`src/rtl/serial_adder.sv`:
```
// Purpose: bit-serial WIDTH-bit adder, one full-add step per clock, LSB first.
// Latency: accept on edge E0, result valid after edge E0+WIDTH; at most one result per WIDTH+2 cycles.
// Backpressure: in_ready low outside IDLE; result held in DONE until out_ready.
//
// Ports:
//   clk, rst_n           clock (rising edge) and asynchronous active-low reset
//   in_valid/in_ready    operand handshake; a and b are sampled only on the accept edge
//   a, b                 WIDTH-bit addends
//   out_valid/out_ready  result handshake
//   sum, cout            registered (a+b) mod 2^WIDTH and carry-out bit WIDTH of a+b
module serial_adder #(
    parameter  int WIDTH = 8,
    localparam int CNT_W = $clog2(WIDTH) + 1
) (
    input  logic             clk,
    input  logic             rst_n,
    input  logic             in_valid,
    output logic             in_ready,
    input  logic [WIDTH-1:0] a,
    input  logic [WIDTH-1:0] b,
    output logic             out_valid,
    input  logic             out_ready,
    output logic [WIDTH-1:0] sum,
    output logic             cout
);

    typedef enum logic [1:0] {
        IDLE = 2'd0,
        RUN  = 2'd1,
        DONE = 2'd2
    } state_t;

    state_t             state_q;
    logic [WIDTH-1:0]   sh_a_q;
    logic [WIDTH-1:0]   sh_b_q;
    logic [WIDTH-1:0]   sum_q;
    logic               cout_q;
    logic               carry_q;
    logic [CNT_W-1:0]   cnt_q;
    logic               in_ready_q;
    logic               out_valid_q;

    // Full-add step on the current LSBs: half-adder pair plus the carry flop.
    logic               half_s;
    logic               s_bit;
    logic               carry_d;
    logic               last_bit;
    logic [CNT_W-1:0]   cnt_d;

    always_comb begin
        half_s   = sh_a_q[0] ^ sh_b_q[0];
        s_bit    = half_s ^ carry_q;
        carry_d  = (sh_a_q[0] & sh_b_q[0]) | (half_s & carry_q);
        last_bit = (cnt_q == CNT_W'(WIDTH - 1));
        cnt_d    = cnt_q + CNT_W'(1);
    end

    // Handshake flags are registered alongside the state so they are pure
    // flop outputs: in_ready mirrors IDLE, out_valid mirrors DONE.
    always_ff @(posedge clk or negedge rst_n) begin
        if (!rst_n) begin
            state_q     <= IDLE;
            sh_a_q      <= '0;
            sh_b_q      <= '0;
            sum_q       <= '0;
            cout_q      <= 1'b0;
            carry_q     <= 1'b0;
            cnt_q       <= '0;
            in_ready_q  <= 1'b1;
            out_valid_q <= 1'b0;
        end else begin
            case (state_q)
                IDLE: begin
                    if (in_valid) begin
                        sh_a_q     <= a;
                        sh_b_q     <= b;
                        sum_q      <= '0;
                        cout_q     <= 1'b0;
                        carry_q    <= 1'b0;
                        cnt_q      <= '0;
                        state_q    <= RUN;
                        in_ready_q <= 1'b0;
                    end
                end
                RUN: begin
                    // Sum fills from the MSB end, so after WIDTH shifts bit 0
                    // of the result sits in sum_q[0].
                    sum_q   <= {s_bit, sum_q[WIDTH-1:1]};
                    sh_a_q  <= {1'b0, sh_a_q[WIDTH-1:1]};
                    sh_b_q  <= {1'b0, sh_b_q[WIDTH-1:1]};
                    carry_q <= carry_d;
                    cnt_q   <= cnt_d;
                    if (last_bit) begin
                        cout_q      <= carry_d;
                        state_q     <= DONE;
                        out_valid_q <= 1'b1;
                    end
                end
                DONE: begin
                    if (out_ready) begin
                        state_q     <= IDLE;
                        out_valid_q <= 1'b0;
                        in_ready_q  <= 1'b1;
                    end
                end
                default: begin
                    state_q     <= IDLE;
                    out_valid_q <= 1'b0;
                    in_ready_q  <= 1'b1;
                end
            endcase
        end
    end

    assign in_ready  = in_ready_q;
    assign out_valid = out_valid_q;
    assign sum       = sum_q;
    assign cout      = cout_q;

endmodule

```
`config.mk`:
```
export PLATFORM = asap7
export DESIGN_NAME = serial_adder
export DESIGN_NICKNAME = d
export VERILOG_FILES = /design/src/rtl/serial_adder.sv
export SDC_FILE = /design/constraint.sdc
export NUM_CORES = 1
export LEC_CHECK = 0
export BUFFER_PORTS_ARGS = -buffer_cell BUFx4_ASAP7_75t_R
export CAP_MARGIN = 15
export CORE_ASPECT_RATIO = 1.1
export CORE_MARGIN = 1
export CORE_UTILIZATION = 50
export CORNER = WC
export CTS_BUF_LIST = BUFx16f_ASAP7_75t_R
export CTS_CLUSTER_DIAMETER = 20
export DETAILED_ROUTE_END_ITERATION = 8
export GPL_ROUTABILITY_DRIVEN = 0
export PLACE_DENSITY = 0.85
export SLEW_MARGIN = 0
export SYNTH_ARGS = -nofsm -noshare
export SYNTH_HDL_FRONTEND = slang
export SYNTH_SLANG_ARGS = --single-unit
```
`constraint.sdc`:
```
# times in ps, capacitances in fF
create_clock -name clk -period 315 [get_ports clk]
set_input_delay 31.5 -clock clk [delete_from_list [all_inputs] [get_ports clk]]
set_output_delay 31.5 -clock clk [all_outputs]
set_load 5 [all_outputs]
```
==> results of run 1 <==
## cells in the mapped netlist, types with 2 or more instances
library cell	n	area share, %
NAND2x1	5	1.8
OAI22x1	2	1.2
DFFASRHQNx1	34	52
BUFx2	10	2.9
AND2x2	2	0.71
AO22x1	2	1.1
BUFx3	5	1.8
AO32x1	8	3.8
OA211x2	15	7.1
OA21x2	2	0.82
INVx1	35	6.2
AND3x1	2	0.71
AOI21x1	16	7.5
OR3x1	17	6.0
OAI21x1	4	1.9
## state kept, by name, summed over array words and instances, names as in the netlist
register,count
cout,1
sh_a_q,8
sum,8
carry_q,1
sh_b_q,8
out_valid,1
cnt_q,4
state_q,2
in_ready,1
## routing by layer
metal / vias to the layer above / part of all wire, % / track usage [%]
M1: 675 / - / -
M2: 984 / 32 / 15.2
M3: 116 / 53 / 15.9
M4: 29 / 8.5 / 2.52
M5: 0 / 5.9 / 3.44
M6: 0 / 0 / 0
M7: - / 0 / 0
## placed cells by master (no fill, tap or decap)
cell / Yosys / final
NOR2x1: 1 / 1
OAI22x1: 2 / 2
INVx3: 0 / 1
OR4x2: 1 / 1
AOI21x1: 16 / 16
BUFx4: 0 / 30
OR2x2: 1 / 1
OAI21x1: 4 / 4
INVx1: 35 / 34
BUFx16f: 0 / 5
NOR3x1: 1 / 1
BUFx2: 10 / 11
BUFx6f: 1 / 5
TIEHIx1: 1 / 34
NAND2x1: 5 / 4
NAND2x2: 0 / 1
AO32x1: 8 / 8
AO21x1: 1 / 1
DFFASRHQNx1: 34 / 34
OA211x2: 15 / 15
AO22x1: 2 / 2
FAx1: 1 / 1
AND3x1: 2 / 2
OR3x1: 17 / 17
BUFx3: 5 / 6
INVx2: 1 / 2
OA21x2: 2 / 3
AND2x2: 2 / 1
AND2x4: 0 / 1
## logic make-up after synthesis
family                     count (synthesis)  share of synthesized area (%)
adders and majority gates                  1                          0.825
AOI/OAI and AO/OA                         50                           23.7
and+or+nand+nor                           30                           11.0
buffers and inverters                     53                           12.2
DFF                                       34                           52.1
other                                      1                          0.177
## worst min-delay path by stage
stage,from,to,slack [ps],depth (start not counted)
finish,rst_n,sum[0],-1,1
global route,rst_n,sum[0],3,1
CTS,rst_n,sum[0],5,1
detailed placement,rst_n,sum[0],64,1
global placement,rst_n,sum[0],65,1
floorplan,rst_n,in_ready,-11,0
## repair_timing
action | CTS | global route
hold buffers | 0 | 0
endpoints found under the setup margin | 19 | 30
pin swaps | 1 | 15
gates resized for setup | 5 | 5
gates cloned | 2 | 1
setup buffers | 1 | 2
## stage by stage
step	hold slack (ps)	cell area [µm²]	util [%]	total power, µW	instances
floorplan	-11.3	26.7	-	453	202
global placement	65.1	30.8	63.7	485	286
detailed placement	64.4	30.8	63.7	491	286
CTS	5.03	32.9	68.0	625	295
global route	2.66	33.4	68.9	655	298
finish	-1.08	33.4	68.9	634	298
## worst register-to-register path, stage delays in order (launching register included)
cell	delay [ps]
DFFASRHQNx1	108
BUFx3	58
OR3x1	49
OA211x2	56
AOI21x1	22
## cell type report
| class | count | area share (%) |
|---|---|---|
| Multi-Input combinational cell | 82 | 27.0 |
| Tap cell | 54 | 4.72 |
| Tie cell | 34 | 4.46 |
| Timing Repair Buffer | 52 | 15.3 |
| Inverter | 36 | 4.85 |
| Clock inverter | 1 | 0.175 |
| Clock buffer | 5 | 4.81 |
| Sequential cell | 34 | 38.6 |
## power by group through the flow
stage	combinational, µW	sequential (µW)	clock [µW]
2_1_floorplan	261	193	0
3_3_place_gp	292	193	0
3_5_place_dp	297	193	0
4_1_cts	307	193	125
5_1_grt	331	196	128
6_report	316	193	124
==> results.json, run 1 <==
{
  "grt.overflow.total": 0,
  "num_vias": 1804,
  "cts_tree": "done",
  "via_per_inst": 6.05,
  "dieHeight_um": 9.38,
  "grt_max_degree": 35,
  "tightestPinTransition_ps": 129,
  "power_switching_uw": 224,
  "cts_buffer_depth": 2,
  "fin_skew_ps": 2.47,
  "yosysUniqueCellTypes": 25,
  "swShare_pct": 35.4,
  "fmax_mhz": 3060,
  "worstPathArrival_ps": 346,
  "layout.area.seq_um2": 12.9,
  "cts_root_buffer": "BUFx16f",
  "synth-main-ff-cell": "DFFASRHQNx1",
  "drt_iter0_markers": 48,
  "die_area_um2": 81.7,
  "r2r_slack_ps": -12,
  "drive_above_1_share_pct": 34.0,
  "tns_ps": -173,
  "report.final.slew_viol_count": 0,
  "rows": 27,
  "irDropWorstVdd_v": 0.00500,
  "place_hpwl_um": 331,
  "required_ps": 335,
  "cts_sinks": 34,
  "fin_nets": 266,
  "crit_path_top_delay_cell": "DFFASRHQNx1",
  "multiInputGateArea_um2": 9.01,
  "finalCriticalPeriod_ps": 327,
  "start_util_pct": 51.1,
  "seqPwrFrac_pct": 30.5,
  "m2_length_um": 152,
  "grtUsageTotal_pct": 7.59,
  "max-cap-violations": 0,
  "violations": "negative hold slack, negative setup slack",
  "fillers": 235,
  "worstPathMaxFanout": 14,
  "critPathTopFamily": "flip-flops",
  "io_pins": 31,
  "p_leak_uw": 0.333,
  "reg2regPathDepth": 4,
  "r2r-end": "sh_b_q[0]",
  "drcViolationCount": 0,
  "combinationalPowerShare_pct": 49.9,
  "ant_nets": 0,
  "setup_violations": 25,
  "worst_slack_ps": -11.6,
  "grt_pass1_vias": 1715,
  "wl_m3_um": 252,
  "max_stage_delay_ps": 108,
  "grt_first_pass_wirelength_um": 782,
  "synth_seq_cells": 34,
  "clk_latency_ps": 54,
  "seq_area_frac_synth_pct": 52.1,
  "core_region_area_um2": 48.4,
  "cp_cell_sequence": "BUFx3 -> OR3x1 -> OA211x2 -> AOI21x1",
  "syn_inst": 169,
  "yosysWarningCount": 1,
  "path_depth": 4,
  "endpoint": "sh_b_q[0]",
  "power.density_mw_per_mm2": 19000,
  "wl_m4_um": 40,
  "drt-total-wl_um": 473,
  "hold_violations": 1,
  "async_reset_ff_share_pct": 100,
  "dr.pass1.iters": 3,
  "post-route-period-util_pct": 104,
  "avgRoutedWirePerCell_um": 1.59,
  "io_buffers": 30,
  "n_antenna_cell": 0,
  "critical_path_class": "reg2reg",
  "cp-startpoint": "state_q[0]",
  "syn_avg_cell_area_um2": 0.146,
  "cts-htree-levels": 2,
  "syn_to_final_growth_pct": 34.8,
  "path_clk_slew_ps": 14,
  "hold_path.class": "in2async",
  "netlist_area_um2": 24.7,
  "clockPowerShare_pct": 19.6,
  "maxSlewHeadroom_pct": 59.8,
  "dp_slack_ps": -5.68,
  "internal_power_uw": 409,
  "status": "finished, violations left",
  "whs_ps": -1.08,
  "rsz0062_at_grt": "yes",
  "reg2reg_from": "state_q[0]",
  "cp-start-kind": "flip-flop",
  "cts_buffers": 5,
  "die_w_um": 8.71,
  "worstSetupEndpointType": "flip-flop",
  "path_buf_inv": 1
}
Note: power is estimated with default switching activity, not from simulation.
==> run 2: changes to the inputs <==
--- a/config.mk
+++ b/config.mk
@@ -15,7 +15,7 @@
 export CTS_CLUSTER_DIAMETER = 20
 export DETAILED_ROUTE_END_ITERATION = 8
 export GPL_ROUTABILITY_DRIVEN = 0
-export PLACE_DENSITY = 0.85
+export PLACE_DENSITY = 0.82
 export SLEW_MARGIN = 0
 export SYNTH_ARGS = -nofsm -noshare
 export SYNTH_HDL_FRONTEND = slang
==> constraint.sdc (replaced) <==
# times in ps, capacitances in fF
create_clock -name clk -period 361 [get_ports clk]
set_input_delay 36.1 -clock clk [delete_from_list [all_inputs] [get_ports clk]]
set_output_delay 36.1 -clock clk [all_outputs]
set_load 5 [all_outputs]
==> run 2 against run 1 <==
The flow now finishes without violations. Global-route usage fell by 0.32 points. Non-clock buffer count decreased by 8. Via count down 3.8%. Utilization down 2.0 points. First-iteration DRC count decreased by 50%. Count of clock-buffer cells in the layout is the same. Design area fell by 2.9%. Flip-flop and latch count did not move. Cell count down 2.3%. Sequential power is 13% lower. Sequential share of layout area rose by 1.2 points. Clock power fell by 8%. Largest cell class unchanged.
==> results.json, run 2 (synthesized netlist as in run 1, its figures left out) <==
{
  "via_per_inst": 5.96,
  "tns_ps": 0,
  "crit_path_top_delay_cell": "DFFASRHQNx1",
  "worstSetupEndpointType": "flip-flop",
  "maxSlewHeadroom_pct": 60.3,
  "grt.overflow.total": 0,
  "whs_ps": 4.54,
  "cts-htree-levels": 2,
  "die_w_um": 8.71,
  "totalPowerFinal_uw": 537,
  "grtUsageTotal_pct": 7.26,
  "setup_violations": 0,
  "path_clk_slew_ps": 14,
  "io_buffers": 30,
  "post-route-period-util_pct": 94.3,
  "reg2regPathDepth": 4,
  "internal_power_uw": 345,
  "final_cell_mix": "INVx1, DFFASRHQNx1, TIEHIx1, BUFx4, OR3x1",
  "fin_skew_ps": 2.65,
  "endpoint": "state_q[1]",
  "fin_nets": 257,
  "cts_root_buffer": "BUFx16f",
  "cts_tree": "done",
  "irDropWorstVdd_v": 0.00411,
  "max-cap-violations": 0,
  "start_util_pct": 51.1,
  "io_pins": 31,
  "reg2reg_from": "cnt_q[2]",
  "cts_resized": 0,
  "postCtsSetupBuffers": 0,
  "syn_to_final_growth_pct": 30.9,
  "hold_violations": 0,
  "drcViolationCount": 0,
  "cts_hold_buf": 0,
  "path_depth": 4,
  "clockPowerShare_pct": 21.3,
  "dr.pass1.iters": 3,
  "status": "complete, no violations",
  "worstPathMaxFanout": 4,
  "drt-total-wl_um": 445,
  "cts_buffer_depth": 2,
  "n_antenna_cell": 0,
  "cp_cell_sequence": "OR3x1 -> OR4x2 -> BUFx2 -> NAND2x1",
  "seqPwrFrac_pct": 31.2,
  "fmax_mhz": 2940,
  "combinationalPowerShare_pct": 47.5,
  "dieHeight_um": 9.38,
  "grt_max_degree": 35,
  "report.final.slew_viol_count": 0,
  "core_region_area_um2": 48.4,
  "p_leak_uw": 0.308,
  "cp-start-kind": "flip-flop",
  "fillers": 268,
  "grt_first_pass_wirelength_um": 742,
  "required_ps": 382,
  "grt_pass1_vias": 1666,
  "num_vias": 1735,
  "die_area_um2": 81.7,
  "swShare_pct": 35.7,
  "avgRoutedWirePerCell_um": 1.53,
  "max_stage_delay_ps": 91,
  "place_hpwl_um": 326,
  "cts_sinks": 34,
  "worstPathArrival_ps": 361,
  "path_buf_inv": 1,
  "r2r-end": "state_q[1]",
  "rsz0062_at_grt": "no",
  "cp-startpoint": "cnt_q[2]",
  "r2r_slack_ps": 21,
  "finalCriticalPeriod_ps": 340,
  "power_switching_uw": 192,
  "power.density_mw_per_mm2": 16600,
  "final_common_cell": "INVx1",
  "critPathTopFamily": "simple AND/OR/NAND/NOR gates",
  "rows": 27,
  "drive_above_1_share_pct": 31.2,
  "critical_path_class": "reg2reg",
  "clk_latency_ps": 54,
  "cts_buffers": 5,
  "hold_path.class": "in2async",
  "drt_iter0_markers": 24,
  "ant_nets": 0,
  "tightestPinTransition_ps": 127
}
[run 2: per-layer routing]
layer  wire length, µm  GRT usage (%)  vias to the layer above
M7                   0              0                        -
M6                   0              0                        0
M5                  23           3.34                        0
M4                  34           2.21                       29
M3                 230           15.1                      116
M2                 156           14.8                      933
M1                   -              -                      657
[run 2: power by group through the flow]
stage | sequential, µW | clock [µW] | combinational, µW
after floorplan | 168 | 0 | 216
after global placement | 168 | 0 | 253
after detailed placement | 169 | 0 | 255
after CTS | 168 | 116 | 256
after global routing | 170 | 118 | 268
final | 168 | 114 | 255
[run 2: worst min path at each step]
stage / startpoint / endpoint / slack, ps / cells after the start
5_1_grt: rst_n / sh_a_q[3] / 11 / 1
3_3_place_gp: rst_n / sh_a_q[3] / 69 / 1
2_1_floorplan: rst_n / in_ready / -7 / 0
3_5_place_dp: rst_n / sh_a_q[7] / 69 / 1
4_1_cts: rst_n / sh_a_q[3] / 9 / 1
6_report: rst_n / sh_b_q[7] / 5 / 1
[run 2: cell type report]
type                       count  area [µm²]  share of cell area [%]
clock inverter                 3       0.204                   0.630
inverter                      36        1.59                    4.91
clock buffer                   5        1.60                    4.95
multi-input combinational     81        8.79                    27.1
tie                           34        1.49                    4.59
sequential                    34        12.9                    39.8
tap                           54        1.57                    4.86
timing repair buffer          44        4.24                    13.1
[run 2: worst reg2reg max path, delay by kind of cell (launching register included)]
kind                   cells  stage delay, ps
AND/OR/NAND/NOR            3             174
buffers and inverters      1              42
flip-flops                 1              91
[run 2: per-stage QoR]
stage          instance area (µm²)  setup WS [ps]  cells  utilization [%]
6_report                      32.4           20.6    291             66.9
5_1_grt                       32.4           13.4    291             66.9
4_1_cts                       32.4           22.0    291             66.9
3_5_place_dp                  30.6           24.2    283             63.1
3_3_place_gp                  30.6           28.9    283             63.1
2_1_floorplan                 26.2           1.27    202                -
==> run 3: changes to the inputs <==
--- a/config.mk
+++ b/config.mk
@@ -13,9 +13,10 @@
 export CORNER = WC
 export CTS_BUF_LIST = BUFx16f_ASAP7_75t_R
 export CTS_CLUSTER_DIAMETER = 20
+export CTS_CLUSTER_SIZE = 25
 export DETAILED_ROUTE_END_ITERATION = 8
 export GPL_ROUTABILITY_DRIVEN = 0
-export PLACE_DENSITY = 0.82
+export PLACE_DENSITY = 0.71
 export SLEW_MARGIN = 0
 export SYNTH_ARGS = -nofsm -noshare
 export SYNTH_HDL_FRONTEND = slang
==> run 3 against run 2 <==
Global-route usage increased by 0.18 points. Design area decreased by 0.68%. Via count decreased by 1.8%. Register-to-register slack got worse by 6 ps. Utilization decreased by 0.45 points. Largest cell class unchanged. Sequential share of layout area increased by 0.27 points. Maximum frequency decreased by 1.6%. Cell count decreased by 0.69%.
==> results.json, run 3 (synthesized netlist as in run 1, its figures left out) <==
{
  "use_m2_pct": 15.2,
  "critical_path_class": "reg2reg",
  "grt_use_m3_pct": 15.3,
  "power.density_mw_per_mm2": 16500,
  "finalCriticalPeriod_ps": 346,
  "irDropWorstVdd_v": 0.00515,
  "dr.pass1.iters": 2,
  "worstSetupEndpointType": "flip-flop",
  "fmax_mhz": 2890,
  "cts_root_buffer": "BUFx16f",
  "layout.area.seq_um2": 12.9,
  "rsz0062_at_grt": "no",
  "cts_tree": "done",
  "busiest_layer": "M3",
  "dp_slack_ps": 11.9,
  "core_region_area_um2": 48.4,
  "cts_buffers": 5,
  "tns_ps": 0,
  "grt.overflow.total": 0,
  "path_buf_inv": 1,
  "p_leak_uw": 0.302,
  "clk_latency_ps": 54,
  "cts_sinks": 34,
  "drt-total-wl_um": 456,
  "ant_nets": 0,
  "fin_skew_ps": 2.83,
  "grtUsageTotal_pct": 7.44,
  "cts_resized": 0,
  "worstPathMaxFanout": 14,
  "drt_iter0_markers": 28,
  "place_hpwl_um": 331,
  "cp-start-kind": "flip-flop",
  "multiInputGateArea_um2": 8.79,
  "rows": 27,
  "fin_nets": 257,
  "hold_path.class": "in2async",
  "path_clk_slew_ps": 14,
  "cts_buffer_depth": 2,
  "dieHeight_um": 9.38,
  "start_util_pct": 51.1,
  "worstPathArrival_ps": 366,
  "final_cell_mix": "INVx1, DFFASRHQNx1, TIEHIx1, BUFx4, OR3x1",
  "syn_to_final_growth_pct": 30.0,
  "setup_violations": 0,
  "critPathTopFamily": "flip-flops",
  "num_vias": 1704,
  "maxSlewHeadroom_pct": 61.8,
  "grt_first_pass_wirelength_um": 778,
  "required_ps": 381,
  "fillers": 248,
  "hold_violations": 0,
  "n_antenna_cell": 0,
  "max_stage_delay_ps": 112,
  "cts-htree-levels": 2,
  "grt_util_m4_pct": 2.92,
  "grt_pass1_vias": 1728,
  "status": "complete, no violations",
  "report.final.slew_viol_count": 0,
  "worst_slack_ps": 15.0,
  "post-route-period-util_pct": 95.8,
  "via_per_inst": 5.90,
  "avgRoutedWirePerCell_um": 1.58,
  "path_depth": 4,
  "tightestPinTransition_ps": 122,
  "io_pins": 31,
  "max-cap-violations": 0,
  "reg2regPathDepth": 4,
  "drive_above_1_share_pct": 30.6,
  "grt_max_degree": 35,
  "die_w_um": 8.71,
  "final_common_cell": "INVx1",
  "crit_path_top_delay_cell": "DFFASRHQNx1",
  "cp_cell_sequence": "BUFx2 -> OR3x1 -> OA211x2 -> AOI21x1",
  "die_area_um2": 81.7,
  "drcViolationCount": 0,
  "io_buffers": 30
}
[run 3: stage by stage]
stage	cell area [µm²]	power, µW	hold WS [ps]	std cells	utilization [%]
after CTS	32.0	531	10.5	287	66.1
after floorplan	26.2	384	-6.74	202	-
after global routing	32.2	550	11.7	289	66.4
after global placement	30.4	417	69.3	281	62.7
after detailed placement	30.4	421	69.7	281	62.7
final	32.2	530	7.94	289	66.4
[run 3: final timing paths]
check                           start    endpoint  slack (ps)
setup / recovery           state_q[0]   sh_b_q[1]          15
hold / removal                  rst_n   sh_b_q[2]           8
setup reg to reg           state_q[0]   sh_b_q[1]          15
hold reg to reg             sh_b_q[6]   sh_b_q[6]          83
max in group asynchronous       rst_n    in_ready         284
min in group clk            out_ready  state_q[1]          25
[run 3: worst register-to-register path, stage delays in order (launching register included)]
cell         delay [ps]
DFFASRHQNx1         112
BUFx2                69
OR3x1                54
OA211x2              56
AOI21x1              20
[run 3: cell type report]
class / count / area share (%)
multi-input cells: 81 / 27.3
clock inverters: 1 / 0.181
tie cells: 34 / 4.62
repair buffers: 44 / 13.0
inverters: 36 / 4.94
well taps: 54 / 4.90
flip-flops and latches: 34 / 40.1
clock buffers: 5 / 4.99
[run 3: where the power goes]
| group | switching (µW) | leakage [µW] | internal (µW) |
|---|---|---|---|
| registers | 24.2 | 0.0776 | 144 |
| clock network | 33.7 | 0.0361 | 75.0 |
| logic | 130 | 0.188 | 123 |
| total | 188 | 0.302 | 342 |
[run 3: metal layers]
layer	vias to the layer above	wire length, µm
M7	-	0
M6	0	0
M5	0	19
M4	19	40
M3	88	235
M2	942	161
M1	655	-
[run 3: timing repair]
item                       in CTS  in global routing
setup buffers                   0                  2
hold endpoints to repair        0                  0
setup endpoints to repair       0                  3
hold buffers                    0                  0
